**config.mk**
```make
export PLATFORM = asap7
export DESIGN_NAME = ring_tx_serializer
export DESIGN_NICKNAME = d
export VERILOG_FILES = /design/src/rtl/ring_tx_serializer_pkg.sv /design/src/rtl/tx_bit_timer.sv /design/src/rtl/ring_tx_serializer.sv
export SDC_FILE = /design/constraint.sdc
export NUM_CORES = 1
export LEC_CHECK = 0
export BUFFER_PORTS_ARGS = -buffer_cell BUFx2_ASAP7_75t_R
export CORE_MARGIN = 1
export CORE_UTILIZATION = 50
export CORNER = TC
export DETAILED_ROUTE_END_ITERATION = 10
export PLACE_DENSITY = 0.76
export SLEW_MARGIN = 20
export SYNTH_ARGS = -nofsm -noshare
export SYNTH_HDL_FRONTEND = slang
export SYNTH_HIERARCHICAL = 1
export SYNTH_MINIMUM_KEEP_SIZE = 0
export SYNTH_SLANG_ARGS = --single-unit
```
**constraint.sdc**
```tcl
# times in ps, capacitances in fF
create_clock -name clk -period 670 [get_ports clk]
set_input_delay 67 -clock clk [delete_from_list [all_inputs] [get_ports clk]]
set_output_delay 67 -clock clk [all_outputs]
set_load 1 [all_outputs]
```
**src/rtl/ring_tx_serializer_pkg.sv**
```systemverilog
// Purpose : shared defaults and FSM state encoding for the ring TX serializer.
// Latency : n/a (types and constants only).
// Backpr. : n/a.
package ring_tx_serializer_pkg;

    localparam int RTS_WIDTH = 8;   // default data word width
    localparam int RTS_DIV_W = 8;   // default bit-period divider width

    typedef enum logic {
        ST_IDLE  = 1'b0,
        ST_SHIFT = 1'b1
    } rts_state_t;

endpackage

```
**src/rtl/tx_bit_timer.sv**
```systemverilog
// Purpose : bit-period divider; times div+1 cycles per serial bit.
// Latency : flags describe the cycle that follows the current clock edge.
// Backpr. : none; load/stop are obeyed on every edge.
// Ports   : load restarts the period at count 0 and samples div; stop parks the
//           timer; bit_stb/bit_end say the next cycle is the first/last of a bit.
module tx_bit_timer
    import ring_tx_serializer_pkg::*;
#(
    parameter int DIV_W = RTS_DIV_W
) (
    input  logic             clk,
    input  logic             rst,
    input  logic             load,
    input  logic             stop,
    input  logic [DIV_W-1:0] div,
    output logic             bit_stb,
    output logic             bit_end
);

    logic [DIV_W-1:0] r_cnt;
    logic [DIV_W-1:0] r_div;
    logic             r_active;
    logic [DIV_W-1:0] w_cnt_n;
    logic [DIV_W-1:0] w_div_n;
    logic             w_active_n;

    // div is captured only on load so a word keeps its bit period even if
    // the caller changes div mid-word.
    always_comb begin
        w_cnt_n    = r_cnt;
        w_div_n    = r_div;
        w_active_n = r_active;
        if (load) begin
            w_cnt_n    = '0;
            w_div_n    = div;
            w_active_n = 1'b1;
        end else if (stop) begin
            w_cnt_n    = '0;
            w_active_n = 1'b0;
        end else if (r_active) begin
            w_cnt_n = (r_cnt == r_div) ? '0 : r_cnt + 1'b1;
        end
    end

    always_ff @(posedge clk) begin
        if (rst) begin
            r_cnt    <= '0;
            r_div    <= '0;
            r_active <= 1'b0;
        end else begin
            r_cnt    <= w_cnt_n;
            r_div    <= w_div_n;
            r_active <= w_active_n;
        end
    end

    // Look-ahead flags: the parent registers them so its outputs line up
    // with the cycle they describe.
    assign bit_stb = w_active_n && (w_cnt_n == '0);
    assign bit_end = w_active_n && (w_cnt_n == w_div_n);

endmodule

```
**src/rtl/ring_tx_serializer.sv**
```systemverilog
// Purpose : double-buffered parallel-to-serial transmitter (holding reg + shifter).
// Latency : word accepted at edge N while idle drives its first bit after edge N+1.
// Backpr. : in_ready low while the holding register is full or rst is high.
// Ports   : in_data/in_valid/in_ready word handshake; div sets div+1 cycles per
//           bit; lsb_first picks bit order; sdo/sframe serial data and frame;
//           bit_stb first cycle of each bit; done final cycle of a word.
module ring_tx_serializer
    import ring_tx_serializer_pkg::*;
#(
    parameter int WIDTH = RTS_WIDTH,
    parameter int DIV_W = RTS_DIV_W
) (
    input  logic             clk,
    input  logic             rst,
    input  logic [WIDTH-1:0] in_data,
    input  logic             in_valid,
    output logic             in_ready,
    input  logic [DIV_W-1:0] div,
    input  logic             lsb_first,
    output logic             sdo,
    output logic             sframe,
    output logic             bit_stb,
    output logic             done
);

    localparam int             BW       = (WIDTH > 1) ? $clog2(WIDTH) : 1;
    localparam logic [BW-1:0]  LAST_BIT = BW'(WIDTH - 1);

    rts_state_t       r_state;
    logic [WIDTH-1:0] r_hold;
    logic             r_hold_full;
    logic [WIDTH-1:0] r_shift;
    logic             r_lsb;
    logic [BW-1:0]    r_bitcnt;
    logic             r_end;       // current cycle is the last of a bit
    logic             r_sdo;
    logic             r_sframe;
    logic             r_bit_stb;
    logic             r_done;

    logic             w_accept;
    logic             w_word_end;
    logic             w_load;
    logic             w_stop;
    logic             w_advance;
    logic [WIDTH-1:0] w_shift_adv;
    logic [BW-1:0]    w_bitcnt_n;
    logic             w_tmr_stb;
    logic             w_tmr_end;

    // Ready depends only on state and rst, never on in_valid.  Because it is
    // low while the holding register is full, an accept and a hold-to-shifter
    // transfer can never land on the same edge.
    assign in_ready    = !r_hold_full && !rst;
    assign w_accept    = in_valid && in_ready;

    assign w_word_end  = (r_state == ST_SHIFT) && r_end && (r_bitcnt == LAST_BIT);
    assign w_load      = r_hold_full && ((r_state == ST_IDLE) || w_word_end);
    assign w_stop      = w_word_end && !r_hold_full;
    assign w_advance   = (r_state == ST_SHIFT) && r_end && !w_word_end;
    assign w_shift_adv = r_lsb ? (r_shift >> 1) : (r_shift << 1);

    always_comb begin
        w_bitcnt_n = r_bitcnt;
        if (w_load || w_stop) begin
            w_bitcnt_n = '0;
        end else if (w_advance) begin
            w_bitcnt_n = r_bitcnt + 1'b1;
        end
    end

    tx_bit_timer #(
        .DIV_W (DIV_W)
    ) u_bit_timer (
        .clk     (clk),
        .rst     (rst),
        .load    (w_load),
        .stop    (w_stop),
        .div     (div),
        .bit_stb (w_tmr_stb),
        .bit_end (w_tmr_end)
    );

    always_ff @(posedge clk) begin
        if (rst) begin
            r_state     <= ST_IDLE;
            r_hold      <= '0;
            r_hold_full <= 1'b0;
            r_shift     <= '0;
            r_lsb       <= 1'b0;
            r_bitcnt    <= '0;
            r_end       <= 1'b0;
            r_sdo       <= 1'b0;
            r_sframe    <= 1'b0;
            r_bit_stb   <= 1'b0;
            r_done      <= 1'b0;
        end else begin
            r_bitcnt  <= w_bitcnt_n;
            r_end     <= w_tmr_end;
            r_bit_stb <= w_tmr_stb;
            r_done    <= w_tmr_end && (w_bitcnt_n == LAST_BIT);

            if (w_accept) begin
                r_hold      <= in_data;
                r_hold_full <= 1'b1;
            end else if (w_load) begin
                r_hold_full <= 1'b0;
            end

            // A load at word end chains the next word with sframe kept high.
            if (w_load) begin
                r_state  <= ST_SHIFT;
                r_shift  <= r_hold;
                r_lsb    <= lsb_first;
                r_sdo    <= lsb_first ? r_hold[0] : r_hold[WIDTH-1];
                r_sframe <= 1'b1;
            end else if (w_stop) begin
                r_state  <= ST_IDLE;
                r_sdo    <= 1'b0;
                r_sframe <= 1'b0;
            end else if (w_advance) begin
                r_shift <= w_shift_adv;
                r_sdo   <= r_lsb ? w_shift_adv[0] : w_shift_adv[WIDTH-1];
            end
        end
    end

    assign sdo     = r_sdo;
    assign sframe  = r_sframe;
    assign bit_stb = r_bit_stb;
    assign done    = r_done;

endmodule

```
; Word-level counts from Yosys, hierarchy flattened
; Index checks and enable logic that the tools add are counted.
[op_classes]
add_sub_neg = 2
eq_ne = 5
n_mux = 22
bitwise_logic = 1
n_reduce_logical = 21
[op_table]
columns = op, count
row1 = 2-to-1 mux 8 bit, 9
row2 = equality test 8 bit, 2
row3 = 2-to-1 mux 1 bit, 11
row4 = logical AND 1 bit, 10
row5 = "adder 8 x 1 -> 8 bit, second input constant", 1
row6 = logical NOT 8 bit, 1
row7 = "equality test 3 bit, second input constant", 2
row8 = 2-to-1 mux 3 bit, 2
row9 = nonzero test 2 bit, 3
row10 = "adder 3 x 1 -> 3 bit, second input constant", 1
row11 = logical NOT 1 bit, 3
row12 = nonzero test 3 bit, 1
row13 = logical OR 1 bit, 2
row14 = "!= test 2 bit, second input constant", 1
row15 = AND reduction 2 bit, 1
row16 = inverter 1 bit, 1
[word_totals]
ff_bits = 43
inputBits = 20
output_inout_bits = 5
elab_cells = 64

; Longest topological paths before layout
; Gate-level depths: netlist of the first run.
[logic_depth]
word_depth = 8
mapped_depth = 14
ltp_nobuf = 11

; Modules after synthesis
; Netlist of the first run, hierarchy kept.
[modules_own_cells]
columns = module, n_inst, cells_per_inst, area_per_inst_um2, seq_area_each_um2
row1 = ring_tx_serializer, 1, 148, 18.750, 7.582
row2 = tx_bit_timer, 1, 125, 15.776, 4.957

; Worst setup path before layout of the first run
; OpenSTA, ideal clock, no wires.
[synth_timing]
path_type = register to register
startpoint = register r_bitcnt[2]
endpoint = register r_end
t_arrival_ps = 435.9
required_time_ps = 664.6
setup_slack_ps = 228.7
path_stages_with_launch = 14
n_path_buf = 3
period_less_slack_ps = 441.3
cell_sequence = DFFHQNx1 > BUFx6f > OR4x1 > AO21x2 > INVx6 > BUFx2 > BUFx2 > NOR2x1 > AO21x1 > OA211x2 > OA211x2 > OA211x2 > AND4x2 > AND2x2
[synth_via]
elab_chain_len = 7
elab_cells_between_ends = 12
classes_between = eq/ne: 2 / mux: 5 / reduce/logical: 5
[synth_rtl]
columns = item, line
row1 = "start, declared", ring_tx_serializer.sv:34  ; logic [BW-1:0] r_bitcnt;
row2 = "start signal, assigned", ring_tx_serializer.sv:98  ; r_bitcnt <= w_bitcnt_n;
row3 = equality test 3 bit *, ring_tx_serializer.sv:57  ; assign w_word_end = (r_state == ST_SHIFT) && r_end && (r_bitcnt == LAST_BIT);
row4 = logical AND 1 bit *, ring_tx_serializer.sv:57
row5 = logical OR 1 bit *, ring_tx_serializer.sv:58  ; assign w_load = r_hold_full && ((r_state == ST_IDLE) || w_word_end);
row6 = logical AND 1 bit *, ring_tx_serializer.sv:58
row7 = named net w_load, ring_tx_serializer.sv:43  ; logic w_load;
row8 = 2-to-1 mux 8 bit, tx_bit_timer.sv:33  ; if (load) begin
row9 = equality test 8 bit, tx_bit_timer.sv:60  ; assign bit_end = w_active_n && (w_cnt_n == w_div_n);
row10 = logical AND 1 bit *, tx_bit_timer.sv:60
row11 = named net w_tmr_end, ring_tx_serializer.sv:49  ; logic w_tmr_end;
row12 = "end signal, assigned", ring_tx_serializer.sv:99  ; r_end <= w_tmr_end;
row13 = "end, declared", ring_tx_serializer.sv:35  ; logic r_end;
; Mark *: on every way through the listed nets, which the timed path passes. The rest lies on a longest branch.
; A chain may end at the register's enable or synchronous reset.

; Worst setup path in the final report of the first run
[layout_timing]
startpoint = register r_bitcnt[1]
endpoint = register r_done (netlist: done)
[layout_via]
elab_chain_len = 8
elab_cells_between_ends = 20
classes_between = add/sub: 1 / eq/ne: 3 / mux: 7 / reduce/logical: 9
[layout_rtl]
columns = item, line
row1 = equality test 3 bit *, ring_tx_serializer.sv:57
row2 = logical AND 1 bit *, ring_tx_serializer.sv:57
row3 = logical OR 1 bit *, ring_tx_serializer.sv:58
row4 = logical AND 1 bit *, ring_tx_serializer.sv:58
row5 = named net w_load, ring_tx_serializer.sv:43
row6 = 2-to-1 mux 8 bit, tx_bit_timer.sv:33
row7 = equality test 8 bit, tx_bit_timer.sv:60
row8 = logical AND 1 bit *, tx_bit_timer.sv:60
row9 = named net w_tmr_end, ring_tx_serializer.sv:49
row10 = logical AND 1 bit *, ring_tx_serializer.sv:101  ; r_done <= w_tmr_end && (w_bitcnt_n == LAST_BIT);
row11 = "end signal, assigned", ring_tx_serializer.sv:101
row12 = "end, declared", ring_tx_serializer.sv:39  ; logic r_done;
; Marked as above.

==> results of run 1 <==
==> state kept, by name, summed over array words and instances, names as in the netlist, 3 cells and up <==
register	count
u_bit_timer/r_cnt	8
u_bit_timer/r_div	8
r_shift	8
r_bitcnt	3
r_hold	8
==> metal layers <==
layer,vias to the layer above,track usage,share of wire
M1,970,-,-
M2,1352,0.172,0.43
M3,104,0.131,0.46
M4,24,0.0228,0.074
M5,0,0.0226,0.031
M6,0,0,0
M7,-,0,0
==> cells by family after synthesis <==
family	Yosys count	share of synthesized area
buffers and inverters	45	0.0790
AO/OA/AOI/OAI	74	0.244
AND/OR/NAND/NOR	100	0.263
XOR/XNOR	11	0.0511
flip-flops	43	0.363
==> power breakdown <==
part	internal, mW	switching (mW)
Sequential	0.0803	0.00452
Clock	0.0155	0.0266
Combinational	0.0152	0.0143
==> path summary, 6_finish.rpt <==
path                     to   startpoint  depth (start not counted)  slack (ps)
setup reg to reg       done  r_bitcnt[1]                         10         248
hold / removal    r_hold[2]   in_data[2]                          2          34
setup / recovery       done  r_bitcnt[1]                         10         248
hold reg to reg         sdo          sdo                          2          65
==> metrics by stage <==
| stage | hold WS [ps] | instances |
|---|---|---|
| 2_1_floorplan | 61.3 | 273 |
| 3_3_place_gp | 65.7 | 346 |
| 3_5_place_dp | 66.1 | 346 |
| 4_1_cts | 33.7 | 354 |
| 5_1_grt | 30.1 | 354 |
| 6_report | 34.3 | 354 |
==> cell usage in the layout (no fill, tap or decap), drive strengths merged, types with 16 or more instances in the layout <==
| master | count |
|---|---|
| AND2 | 18 |
| BUF | 30 |
| DFFHQN | 43 |
| INV | 36 |
| NAND2 | 34 |
| NOR2 | 20 |
| OA21 | 27 |
| OA211 | 16 |
==> final cells by class <==
type / instances / area (µm²) / area share
clock buffer: 6 / 0.569 / 0.0151
sequential: 43 / 12.5 / 0.333
timing repair buffer: 24 / 1.75 / 0.0465
clock inverter: 2 / 0.175 / 0.00465
multi-input combinational: 185 / 19.3 / 0.512
inverter: 34 / 1.57 / 0.0419
tap: 60 / 1.75 / 0.0465
==> impl_results.md, run 1 <==
* Status: complete, no violations
* Yosys warns at 33
* Post-layout nets at 313
* Drc violations at 0
* Die Y at 10.3 µm
* Mapped Area at 34.5 µm²
* Slowest cell on the critical path: DFFHQNx1
* # Max-Cap Violations at 0
* Number of iterations in the first detailed-routing pass at 2
* Area Overhead vs Synth at 8.95%
* Final setup vio count at 0
* RSZ-0062 raised after global routing: false
* Drt wl/cell at 1.72 µm
* Total CTS buffers at 5
* Power, Total at 0.156 mW
* Worst Path Max Fanout at 27
* CP most frequent cell: OA211x2
* CP Launch Type: register
* Final Hold Fails at 0
* CTS Buffer Depth at 2
* H-tree Lvls at 2
* CTS clock-pin slew for the worst setup and hold paths at 44 ps
* Lkg Pwr at 33.6 nW
* Final core occ at 0.562
* Grt ovf at 0
* Via-to-Cell Ratio at 6.92
* Routed vias at 2450
* Tot GR Track Use at 0.0714
* Final Cycle Share at 0.631
* Slew at the pin with the worst max-slew slack at 146 ps
* Cell Pwr Density at 4160 nW/µm²
* Iteration-0 DRC Markers at 57
* Setup CP Type: reg2reg
* Fill cells at 380
* Detailed Route WL at 610 µm
* Hpwl dp at 456 µm
* Total die area at 106 µm²
* Slew Viols, Final at 0
* Minimum period implied by the final worst setup slack at 422 ps
* Rows at 30
* GPL Wtd Cong at 0.516
* Antenna Nets Post-Route at 0
* Required time of the worst setup path at 714 ps
* Fmax at 2370 MHz
* CTS Hold Buffers Added at 0
* Register area share after synthesis at 0.363
* Num Clock Sinks at 43
* Ant. Diodes at 0
* Worst Skew at 6.70 ps
* Synth unique cells at 37
* Setup WS post-layout at 248 ps
* Count leader, synth: DFFHQNx1
* Gates resized, CTS repair at 0
* Worst EP arrival at 466 ps
* Yosys reg bits at 43
* Post-Syn Area per Cell at 0.126 µm²
* WP buf/inv at 1
* Worst-path cell chain: OR4x1 -> AO21x2 -> INVx6 -> OA21x2 -> AND2x2 -> OA222x2 -> OA211x2 -> OA211x2 -> AND4x2 -> AND3x1
* Primary FF master, synth: DFFHQNx1
* Wl on M2 at 262 µm
* Die X at 10.3 µm
* Commonest cells in the synthesized netlist: DFFHQNx1 (43), NAND2x1 (34), INVx1 (32)
* Worst skew pair latency at 57 ps
* Number of top-level pins at 25
* Setup bufs post-CTS at 0
* Starting density of the core at 0.516
* Syn nets at 293
* IO Port Bufs at 24
* CP peak stage delay at 83 ps
* Yosys top cell area share at 0.363
* Synth top area cells: DFFHQNx1 (36%), NAND2x1 (8.6%), OA21x2 (8.0%)
* Vias in the first global route at 2214
* Peak VDD IR at 1.27 mV
* CTS root buffer: BUFx2
* Share of layout cells above drive strength 1 at 0.395
* Core area at 66.9 µm²
* Detailed-routed wire length on M3 at 282 µm
* Dominant cell type by area after synthesis: DFFHQNx1
* Worst hold path class: in2reg
* Relative max-transition margin at 0.545
* Pin count of the biggest net entering global routing at 28
* Setup TNS at 0 ps
* Final instance area at 37.6 µm²
* Syn Inst Count at 273
* WL M4 at 45 µm
* Async set or reset register ratio after synthesis at 0
* Setup crit end kind: register
* Worst path top cell family by delay: compound AO/OA/AOI/OAI gates
* CTS tree: done
* Placement Cell Area at 36.9 µm²
* First-pass GRT wire length at 1.00 mm
* Setup WS pre-CTS at 258 ps
No activity file was read; power rests on OpenSTA's default activity.
==> inputs of run 2 (changes only) <==
==> constraint.sdc (replaced) <==
# times in ps, capacitances in fF
create_clock -name clk -period 432 [get_ports clk]
set_input_delay 43.2 -clock clk [delete_from_list [all_inputs] [get_ports clk]]
set_output_delay 43.2 -clock clk [all_outputs]
set_load 1 [all_outputs]
==> run 2 against run 1 <==
Effect of this change: critical path depth is 1 higher; combinational power increased by 61%; routed wire length fell by 3.3%; setup slack lost 220 ps; clock power up 85%; maximum frequency is 4.4% higher; die area unchanged; flip-flop and latch count did not move; total power increased by 63%.
==> impl_results.md, run 2 (synthesis gave the netlist of run 1 again) <==
* Status: complete, no violations
* Worst hold endpoint: r_hold[2]
* Final setup vio count at 0
* Minimum period implied by the final worst setup slack at 405 ps
* Antenna Nets Post-Route at 0
* M3 Use GR at 0.128
* CTS clock-pin slew for the worst setup and hold paths at 46 ps
* Multi-input gate area at 19.3 µm²
* Final Cycle Share at 0.937
* Post-route non-filler standard cell count at 360
* Pin count of the biggest net entering global routing at 28
* CTS tree: done
* CP Launch Type: register
* Ant. Diodes at 0
* RSZ-0062 raised after global routing: false
* CTS Hold Buffers Added at 0
* Rows at 30
* R2R setup slack at 27 ps
* CTS root buffer: BUFx2
* Setup crit end kind: register
* Tot GR Track Use at 0.0701
* Post-layout nets at 319
* Share of layout cells above drive strength 1 at 0.407
* Placed Instances at 352
* Setup CP Type: reg2reg
* Setup WS pre-CTS at 41.2 ps
* Lkg Pwr at 35.1 nW
* Starting density of the core at 0.516
* Worst skew pair latency at 57 ps
* Detailed Route WL at 590 µm
* Area Overhead vs Synth at 11.1%
* Required time of the worst setup path at 475 ps
* Commonest non-fill, non-tap cells in the layout: DFFHQNx1 (43), NAND2x1 (34), INVx1 (32), BUFx2 (29), OA21x2 (27)
* Core area at 66.9 µm²
* Via-to-Cell Ratio at 6.50
* Die X at 10.3 µm
* Peak VDD IR at 2.00 mV
* Total die area at 106 µm²
* Slew at the pin with the worst max-slew slack at 138 ps
* Cell Pwr Density at 6670 nW/µm²
* Worst Skew at 6.89 ps
* Number of top-level pins at 25
* Num Clock Sinks at 43
* # Max-Cap Violations at 0
* Register Area at 12.5 µm²
* Grt ovf at 0
* Setup TNS at 0 ps
* H-tree Lvls at 2
* Worst EP arrival at 448 ps
* Grt M2 use at 0.166
* Fmax at 2470 MHz
* GPL Wtd Cong at 0.522
* First-pass GRT wire length at 990 µm
* Hold_sp: in_data[2]
* WHS Path Cells at 2
* CTS Buffer Depth at 2
* Hpwl dp at 453 µm
* Worst reg2reg path depth at 11
* Vias in the first global route at 2253
* Die Y at 10.3 µm
* Drt wl/cell at 1.64 µm
* Routed vias at 2339
* Fill cells at 354
* GR Util M4 at 0.0217
* Worst Path Max Fanout at 27
* Critical R2R Capture: done
* Power, Total at 0.256 mW
* Total CTS buffers at 5
* Slew Viols, Final at 0
* Drc violations at 0
* Worst flop-to-flop path startpoint: sframe
* Setup bufs post-CTS at 0
* Setup WS post-layout at 27.3 ps
* Number of iterations in the first detailed-routing pass at 3
* Busiest grt layer: M2
* IO Port Bufs at 24
* Iteration-0 DRC Markers at 53
* Gates resized, CTS repair at 0
* Relative max-transition margin at 0.567
* Final Hold Fails at 0
* Commonest non-fill, non-tap cell in the layout: DFFHQNx1
* Worst hold path class: in2reg
==> run 2: cell types whose count changed in the layout (fill, tap and decap cells not counted), sizes merged <==
cell  change
BUF       +6
==> run 2: worst max-delay path, cell delays in order, from the launching register on <==
cell and delay, ps:
DFFHQNx1 78, INVx2 25, AO21x2 37, INVx6 21, NAND2x1 22, OA21x2 30, AND2x2 23, OA222x2 33
OA211x2 26, OA211x2 26, AND4x2 35, AND3x1 25
==> run 2: area by class of cell <==
cell class,instances,share of cell area
clock buffers,6,0.0209
inverters,34,0.0411
repair buffers,30,0.0593
flip-flops and latches,43,0.327
multi-input cells,185,0.502
clock inverters,2,0.00380
well taps,60,0.0456
==> run 2: stage by stage <==
stage / hold slack, ps / area (µm²) / util
6_report: 9.80 / 38.3 / 0.573
3_3_place_gp: 65.7 / 37.4 / 0.559
3_5_place_dp: 67.3 / 37.4 / 0.559
5_1_grt: 6.42 / 38.3 / 0.573
4_1_cts: 9.55 / 38.3 / 0.573
2_1_floorplan: 37.9 / 34.5 / -
==> run 2: routing by layer <==
layer  wire [µm]  up-vias
M7             0        -
M6             0        0
M5            24        0
M4            48       26
M3           265      100
M2           252     1231
M1             -      982
==> run 2: worst max-delay path by stage <==
stage	endpoint	depth (start not counted)	start	slack (ps)
final	done	11	sframe	27
after CTS	done	11	sframe	34
after global routing	done	11	sframe	21
after floorplan	r_end	13	r_bitcnt[2]	0.7
after global placement	done	11	sframe	45
after detailed placement	done	11	sframe	41
==> run 2: power breakdown <==
group          switching, mW  internal (mW)  total (mW)
logic                 0.0234         0.0242      0.0476
registers            0.00575          0.124       0.130
clock network         0.0412         0.0367      0.0779
